$ cat src/rtl/sort_desc_stream_pkg.sv
// Shared types, default sizes and width helper for the descending stream sorter.
package sort_desc_pkg;

  localparam int DEF_N = 6;
  localparam int DEF_W = 32;

  typedef enum logic [1:0] {
    LOAD,
    SORT,
    DRAIN
  } state_t;

  // Width of a counter or tag that indexes n entries; never narrower than 1 bit.
  function automatic int clog2_n(input int n);
    return (n < 2) ? 1 : $clog2(n);
  endfunction

endpackage

$ cat src/rtl/sort_desc_stream_if.sv
// Producer/consumer handshake bundle for sort_desc_stream; out_idx exists only with SORT_INDEX_EN.
interface sort_desc_stream_if
  import sort_desc_pkg::*;
#(
  parameter int W = DEF_W
`ifdef SORT_INDEX_EN
  , parameter int N = DEF_N
`endif
);

  logic         in_valid;
  logic         in_ready;
  logic [W-1:0] in_data;
  logic         out_valid;
  logic         out_ready;
  logic [W-1:0] out_data;
  logic         out_last;
`ifdef SORT_INDEX_EN
  logic [clog2_n(N)-1:0] out_idx;

  modport master (
    output in_valid, in_data, out_ready,
    input  in_ready, out_valid, out_data, out_last, out_idx
  );

  modport slave (
    input  in_valid, in_data, out_ready,
    output in_ready, out_valid, out_data, out_last, out_idx
  );
`else
  modport master (
    output in_valid, in_data, out_ready,
    input  in_ready, out_valid, out_data, out_last
  );

  modport slave (
    input  in_valid, in_data, out_ready,
    output in_ready, out_valid, out_data, out_last
  );
`endif

endinterface

$ cat src/rtl/sort_desc_stream_cmp_swap.sv
// Combinational compare-exchange: larger word to hi, smaller to lo; ties and en=0 pass through.
// Tags follow their words when SORT_INDEX_EN is defined.
module cmp_swap_desc #(
  parameter int W = 32
`ifdef SORT_INDEX_EN
  , parameter int TW = 3
`endif
) (
  input  logic          en,
  input  logic [W-1:0]  a,
  input  logic [W-1:0]  b,
`ifdef SORT_INDEX_EN
  input  logic [TW-1:0] a_tag,
  input  logic [TW-1:0] b_tag,
  output logic [TW-1:0] hi_tag,
  output logic [TW-1:0] lo_tag,
`endif
  output logic [W-1:0]  hi,
  output logic [W-1:0]  lo
);

  // Strict compare keeps equal words in arrival order.
  logic swap;
  assign swap = en && (a < b);

  assign hi = swap ? b : a;
  assign lo = swap ? a : b;

`ifdef SORT_INDEX_EN
  assign hi_tag = swap ? b_tag : a_tag;
  assign lo_tag = swap ? a_tag : b_tag;
`endif

endmodule

$ cat src/rtl/sort_desc_stream.sv
// Loads N words, sorts them descending with N odd-even transposition passes, streams them out
// largest first; no frame overlap. Optional arrival-index tags with SORT_INDEX_EN.
module sort_desc_stream
  import sort_desc_pkg::*;
#(
  parameter int N = DEF_N,
  parameter int W = DEF_W
) (
  input  logic             clk,
  input  logic             rst,
  sort_desc_stream_if.slave bus,
  output logic             busy
);

  localparam int CW = clog2_n(N);
  localparam int K  = N / 2;
  localparam logic [CW-1:0] LAST = CW'(N - 1);

  state_t state, state_n;
  logic [CW-1:0] wr_cnt, pass_cnt, rd_cnt;
  logic [W-1:0]  mem  [N];
  logic [W-1:0]  srt  [N];
  logic [W-1:0]  c_a  [K];
  logic [W-1:0]  c_b  [K];
  logic [W-1:0]  c_hi [K];
  logic [W-1:0]  c_lo [K];
  logic          c_en [K];
  logic          odd_pass, in_fire, out_fire;
`ifdef SORT_INDEX_EN
  logic [CW-1:0] tag    [N];
  logic [CW-1:0] srt_t  [N];
  logic [CW-1:0] c_at   [K];
  logic [CW-1:0] c_bt   [K];
  logic [CW-1:0] c_hit  [K];
  logic [CW-1:0] c_lot  [K];
`endif

  assign odd_pass = pass_cnt[0];
  assign in_fire  = bus.in_valid && bus.in_ready;
  assign out_fire = bus.out_valid && bus.out_ready;

  // Cell k serves pair (2k,2k+1) on even passes and (2k+1,2k+2) on odd passes.
  for (genvar k = 0; k < K; k++) begin : g_cell
    if (2 * k + 2 < N) begin : g_full
      assign c_a[k]  = odd_pass ? mem[2*k+1] : mem[2*k];
      assign c_b[k]  = odd_pass ? mem[2*k+2] : mem[2*k+1];
      assign c_en[k] = 1'b1;
`ifdef SORT_INDEX_EN
      assign c_at[k] = odd_pass ? tag[2*k+1] : tag[2*k];
      assign c_bt[k] = odd_pass ? tag[2*k+2] : tag[2*k+1];
`endif
    end else begin : g_edge
      assign c_a[k]  = mem[2*k];
      assign c_b[k]  = mem[2*k+1];
      assign c_en[k] = !odd_pass;
`ifdef SORT_INDEX_EN
      assign c_at[k] = tag[2*k];
      assign c_bt[k] = tag[2*k+1];
`endif
    end

    cmp_swap_desc #(
      .W (W)
`ifdef SORT_INDEX_EN
      , .TW(CW)
`endif
    ) u_cs (
      .en     (c_en[k]),
      .a      (c_a[k]),
      .b      (c_b[k]),
`ifdef SORT_INDEX_EN
      .a_tag  (c_at[k]),
      .b_tag  (c_bt[k]),
      .hi_tag (c_hit[k]),
      .lo_tag (c_lot[k]),
`endif
      .hi     (c_hi[k]),
      .lo     (c_lo[k])
    );
  end

  // Map cell outputs back onto array positions for the current pass parity.
  for (genvar i = 0; i < N; i++) begin : g_pos
    logic [W-1:0] ev, od;
`ifdef SORT_INDEX_EN
    logic [CW-1:0] ev_t, od_t;
`endif
    if (i % 2 == 0 && i + 1 < N) begin : g_ev_hi
      assign ev = c_hi[i/2];
`ifdef SORT_INDEX_EN
      assign ev_t = c_hit[i/2];
`endif
    end else if (i % 2 == 1) begin : g_ev_lo
      assign ev = c_lo[i/2];
`ifdef SORT_INDEX_EN
      assign ev_t = c_lot[i/2];
`endif
    end else begin : g_ev_keep
      assign ev = mem[i];
`ifdef SORT_INDEX_EN
      assign ev_t = tag[i];
`endif
    end

    if (i % 2 == 1 && i + 1 < N) begin : g_od_hi
      assign od = c_hi[(i-1)/2];
`ifdef SORT_INDEX_EN
      assign od_t = c_hit[(i-1)/2];
`endif
    end else if (i % 2 == 0 && i >= 2) begin : g_od_lo
      assign od = c_lo[(i-2)/2];
`ifdef SORT_INDEX_EN
      assign od_t = c_lot[(i-2)/2];
`endif
    end else begin : g_od_keep
      assign od = mem[i];
`ifdef SORT_INDEX_EN
      assign od_t = tag[i];
`endif
    end

    assign srt[i] = odd_pass ? od : ev;
`ifdef SORT_INDEX_EN
    assign srt_t[i] = odd_pass ? od_t : ev_t;
`endif
  end

  always_ff @(posedge clk) begin
    if (rst) state <= LOAD;
    else     state <= state_n;
  end

  always_comb begin
    state_n       = state;
    bus.in_ready  = 1'b0;
    bus.out_valid = 1'b0;
    bus.out_data  = '0;
    bus.out_last  = 1'b0;
    busy          = 1'b1;
`ifdef SORT_INDEX_EN
    bus.out_idx   = '0;
`endif
    case (state)
      LOAD: begin
        bus.in_ready = 1'b1;
        busy         = 1'b0;
        if (in_fire && wr_cnt == LAST) state_n = SORT;
      end
      SORT: begin
        if (pass_cnt == LAST) state_n = DRAIN;
      end
      DRAIN: begin
        bus.out_valid = 1'b1;
        bus.out_data  = mem[rd_cnt];
        bus.out_last  = (rd_cnt == LAST);
`ifdef SORT_INDEX_EN
        bus.out_idx   = tag[rd_cnt];
`endif
        if (out_fire && rd_cnt == LAST) state_n = LOAD;
      end
      default: state_n = LOAD;
    endcase
  end

  always_ff @(posedge clk) begin
    if (rst) begin
      wr_cnt   <= '0;
      pass_cnt <= '0;
      rd_cnt   <= '0;
      for (int i = 0; i < N; i++) begin
        mem[i] <= '0;
`ifdef SORT_INDEX_EN
        tag[i] <= '0;
`endif
      end
    end else begin
      case (state)
        LOAD: if (in_fire) begin
          mem[wr_cnt] <= bus.in_data;
`ifdef SORT_INDEX_EN
          tag[wr_cnt] <= wr_cnt;
`endif
          wr_cnt <= (wr_cnt == LAST) ? '0 : wr_cnt + 1'b1;
        end
        SORT: begin
          for (int i = 0; i < N; i++) begin
            mem[i] <= srt[i];
`ifdef SORT_INDEX_EN
            tag[i] <= srt_t[i];
`endif
          end
          pass_cnt <= (pass_cnt == LAST) ? '0 : pass_cnt + 1'b1;
        end
        DRAIN: if (out_fire) begin
          rd_cnt <= (rd_cnt == LAST) ? '0 : rd_cnt + 1'b1;
        end
        default: ;
      endcase
    end
  end

endmodule

$ cat src/flat_wrapper.sv
// flat-port wrapper written by rule: the top's interface ports become plain ports
module sort_desc_stream_flat import sort_desc_pkg::*;
#(
  parameter int N = DEF_N,
  parameter int W = DEF_W
)
  (clk, rst, busy, bus_in_valid, bus_in_data, bus_out_ready, bus_in_ready, bus_out_valid, bus_out_data, bus_out_last);
  sort_desc_stream_if #(.W(W)) bus_i ();
  input  logic clk;
  input  logic rst;
  output logic busy;
  input wire logic [$bits(bus_i.in_valid)-1:0] bus_in_valid;
  input wire logic [$bits(bus_i.in_data)-1:0] bus_in_data;
  input wire logic [$bits(bus_i.out_ready)-1:0] bus_out_ready;
  output wire logic [$bits(bus_i.in_ready)-1:0] bus_in_ready;
  output wire logic [$bits(bus_i.out_valid)-1:0] bus_out_valid;
  output wire logic [$bits(bus_i.out_data)-1:0] bus_out_data;
  output wire logic [$bits(bus_i.out_last)-1:0] bus_out_last;
  assign bus_i.in_valid = bus_in_valid;
  assign bus_i.in_data = bus_in_data;
  assign bus_i.out_ready = bus_out_ready;
  assign bus_in_ready = bus_i.in_ready;
  assign bus_out_valid = bus_i.out_valid;
  assign bus_out_data = bus_i.out_data;
  assign bus_out_last = bus_i.out_last;
  sort_desc_stream #(.N(N), .W(W)) u_core (.clk(clk), .rst(rst), .bus(bus_i), .busy(busy));
endmodule
$ cat config.mk
export PLATFORM = ihp-sg13g2
export DESIGN_NAME = sort_desc_stream_flat
export DESIGN_NICKNAME = d
export VERILOG_FILES = /design/src/rtl/sort_desc_stream_pkg.sv /design/src/rtl/sort_desc_stream_if.sv /design/src/rtl/sort_desc_stream_cmp_swap.sv /design/src/rtl/sort_desc_stream.sv /design/src/flat_wrapper.sv
export SDC_FILE = /design/constraint.sdc
export NUM_CORES = 1
export LEC_CHECK = 0
export BUFFER_PORTS_ARGS = -buffer_cell sg13g2_buf_1
export CAP_MARGIN = 15
export CORE_MARGIN = 30
export CORE_UTILIZATION = 50
export DETAILED_ROUTE_END_ITERATION = 8
export HOLD_SLACK_MARGIN = 0.06
export MAX_ROUTING_LAYER = Metal4
export PLACE_DENSITY = 0.67
export SKIP_CTS_REPAIR_TIMING = 1
export SLEW_MARGIN = 40
export SYNTH_ARGS = -nofsm -noshare
export SYNTH_HDL_FRONTEND = slang
export SYNTH_HIERARCHICAL = 1
export SYNTH_SLANG_ARGS = --single-unit
$ cat constraint.sdc
create_clock -name clk -period 2.44 [get_ports clk]
set_clock_uncertainty 0.1 [all_clocks]
set_input_delay 0.366 -clock clk [delete_from_list [all_inputs] [get_ports clk]]
set_output_delay 0.366 -clock clk [all_outputs]
set_load 0.02 [all_outputs]
==> results by group <==
Status
  • Status: finished with violations
  • Failing checks: setup timing

Detailed routing
  • Vias per inst: 6.90
  • Total Wirelength: slightly above 100 mm
  • First drt pass iteration count: 5
  • Iter 0 DRT Violations: roughly 1,400
  • Vias: between 20,000 and 25,000
  • DRC viols: 0
  • Wire per inst: about 34 um
  • ANT nets after route: 0

Clock tree
  • Clock sinks: 270
  • Maximum clock path buffer count: 3
  • Clock transition at path regs: 30 ps
  • CTS tree: built
  • Max H-tree Level: 3
  • Clock Latency Late Sink: 280 ps
  • Num CTS Buffers: 43
  • Clock root buffer: buf_16

Final layout
  • Share of layout cells above drive strength 1: 0.106
  • Final core utilization: 0.598
  • Multi-input logic area: between 20,000 and 25,000 um^2
  • Area Growth Syn to Fin: 19.1%
  • Area taken by flip-flops and latches: about 13,000 um^2
  • Layout Cells excl Fill: between 2,000 and 3,000
  • Fill cells: around 4,000
  • ANT cells: 0
  • Final net count: between 3,000 and 4,000

Logic synthesis
  • Register area share after synthesis: 0.337
  • Distinct cell type count after synthesis: 37
  • Ys Warns: 7
  • Yosys reg bits: 270
  • Mean Syn Cell Area: roughly 18 um^2
  • Post-synthesis cell area: 39,300 um^2
  • Cell count after synthesis: ~2,200

Global route
  • Antenna violations before repair: 0
  • GR peak layer: Metal2
  • Total gr overflow: 0
  • Number of global-route vias before repair: approximately 20,000
  • Gr usage total: 0.151
  • Metal3 usage: 0.169
  • GR Util Metal4: 0.00568
  • Global-route wire length before repair: 149 mm
  • Metal2 GRT Util: 0.273
  • Largest net degree at the start of global routing: 9

STA
  • Fin crit period: roughly 2700 ps
  • Final Hold Viols: 0
  • Slew @ Worst Pin: 823 ps
  • Fin Setup TNS: -30,470 ps
  • Setup-failing EPs final: 156
  • Max Clock Freq: roughly 370 MHz
  • Worst relative slew slack: 0.672
  • Final WS setup: -279 ps
  • Final Max Slew Viols: 0
  • Max-fanout violation count: 0
  • RSZ-0062 raised after global routing: yes
  • Final worst-path cycle share: 1.11

Setup path
  • Startpoint class of the critical path: register
  • CP Class: register to register
  • CP Capture Type: register
  • Critical path data arrival time: around 2800 ps
  • Critical Path RT: roughly 2500 ps
  • CP Max Fanout: 8

Pwr
  • Worst vdd ir: ~8.5 mV
  • Pleak: roughly 2.3 uW
  • Total power: 12,700 uW
  • Pwr dens: ~270 nW/um^2

Floorplan
  • Core area: around 80,000 um^2
  • Die area: 116,000 um^2
  • Die W: between 300 and 400 um
  • Rows: 74
  • Tap cells: 0
  • Num ports: a little over 70
  • Initial core utilization: 0.502
  • Vert. Die Dim: 340 um

Job
  • Max-cap violations: 0

Placed design
  • Placed Cells: 2,893
  • I/O Buffers: slightly above 70
  • Post-Place Setup Slack: -608 ps
  • GP Congestion: 0.627
  • Detail Placement HPWL: 77.2 mm

Hold path
  • Hold Crit Class: register to register
## metrics by stage
step | hold slack [ps] | area (um^2)
final | 215 | 46800
after CTS | 213 | 45400
after global placement | 200 | 43200
after global routing | 228 | 46800
after floorplan | 178 | 41200
after detailed placement | 206 | 43200
## placed cells by master (no fill, tap or decap), types with 20 or more instances in the layout
cell and n:
a21oi_1 146, a21oi_2 70, a221oi_1 44, a22oi_1 176, buf_1 502, buf_16 67
buf_2 76, buf_4 23, buf_8 35, dfrbpq_1 266, inv_1 112, mux2_1 500
mux4_1 64, nand2_1 109, nand2b_1 33, nand3_1 139, nor2_1 20, nor2b_1 64
o21ai_1 114, tiehi 272, xor2_1 35
## area by class of cell
class,count,area share
inverter,114,0.0133
multi-input combinational,1615,0.479
clock inverter,1,0.000155
tie,272,0.0422
clock buffer,49,0.0475
sequential,270,0.283
timing repair buffer,654,0.135
## power breakdown
group	internal (uW)	total, uW	switching [uW]
logic	1110	2070	957
registers	6140	6210	71.5
clock network	2920	4430	1510
total	10200	12700	2540
## flip-flops by register name (all words and copies together), names as in the netlist, named ones only
name and cells:
u_core/mem 256, u_core/rd_cnt 3, u_core/state 2, u_core/wr_cnt 3, u_core/pass_cnt 3
## path summary, 6_finish.rpt
| path | from | end | slack (ps) | cells after the start |
|---|---|---|---|---|
| setup / recovery | u_core/pass_cnt[0]$_SDFFE_PP0P_ | u_core/mem[4][13]$_DFFE_PP_ | -280 | 19 |
| hold / removal | u_core/mem[6][1]$_DFFE_PP_ | u_core/mem[6][1]$_DFFE_PP_ | 220 | 1 |
| setup reg to reg | u_core/pass_cnt[0]$_SDFFE_PP0P_ | u_core/mem[4][13]$_DFFE_PP_ | -280 | 19 |
| hold reg to reg | u_core/mem[6][1]$_DFFE_PP_ | u_core/mem[6][1]$_DFFE_PP_ | 220 | 1 |
## synthesized netlist by cell type (all sizes together)
cell    count  area share
a21o        6      0.0019
a21oi     216       0.058
a221oi     44       0.016
a22oi     176       0.049
and2        4     0.00092
and3        7      0.0023
and4        1     0.00037
buf       239       0.082
dfrbpq    270        0.34
inv       114       0.016
mux2      507        0.23
mux4       64       0.062
nand2     110       0.020
nand2b     33      0.0076
nand3     139       0.032
nand4      11      0.0031
nor2       22      0.0043
nor2b      75       0.018
nor3       15      0.0035
nor4       17      0.0050
o21ai     114       0.026
or2         4     0.00092
or3         3     0.00097
or4         3      0.0011
tiehi       1     0.00018
xnor2       9      0.0033
xor2       35       0.013
## kinds of logic after synthesis
family                    share of synthesized area
muxes                                         0.297
AOI/OAI and AO/OA                             0.151
and+or+nand+nor                               0.100
buffers and inverters                        0.0979
DFF                                           0.337
xor gates and xnor gates                     0.0163
other                                      0.000185
## per-layer routing
layer / up-vias / share of wire / routed length, um
Metal1: 9720 / - / -
Metal2: 9744 / 0.49 / 49900
Metal3: 1068 / 0.43 / 43100
Metal4: 0 / 0.079 / 7950
Metal5: - / 0 / 0
## worst max-delay path: stages (launching register included)
cell,delay [ps]
dfrbpq_2,240
buf_8,120
buf_16,80
buf_16,80
buf_16,70
mux2_1,170
inv_2,40
a221oi_1,60
a221oi_1,300
buf_2,160
nor4_2,50
o21ai_1,140
nand4_1,140
buf_2,140
buf_16,100
buf_8,90
mux2_1,150
mux2_1,130
a22oi_1,130
a21oi_2,100
(Power assumes the default switching activity.)
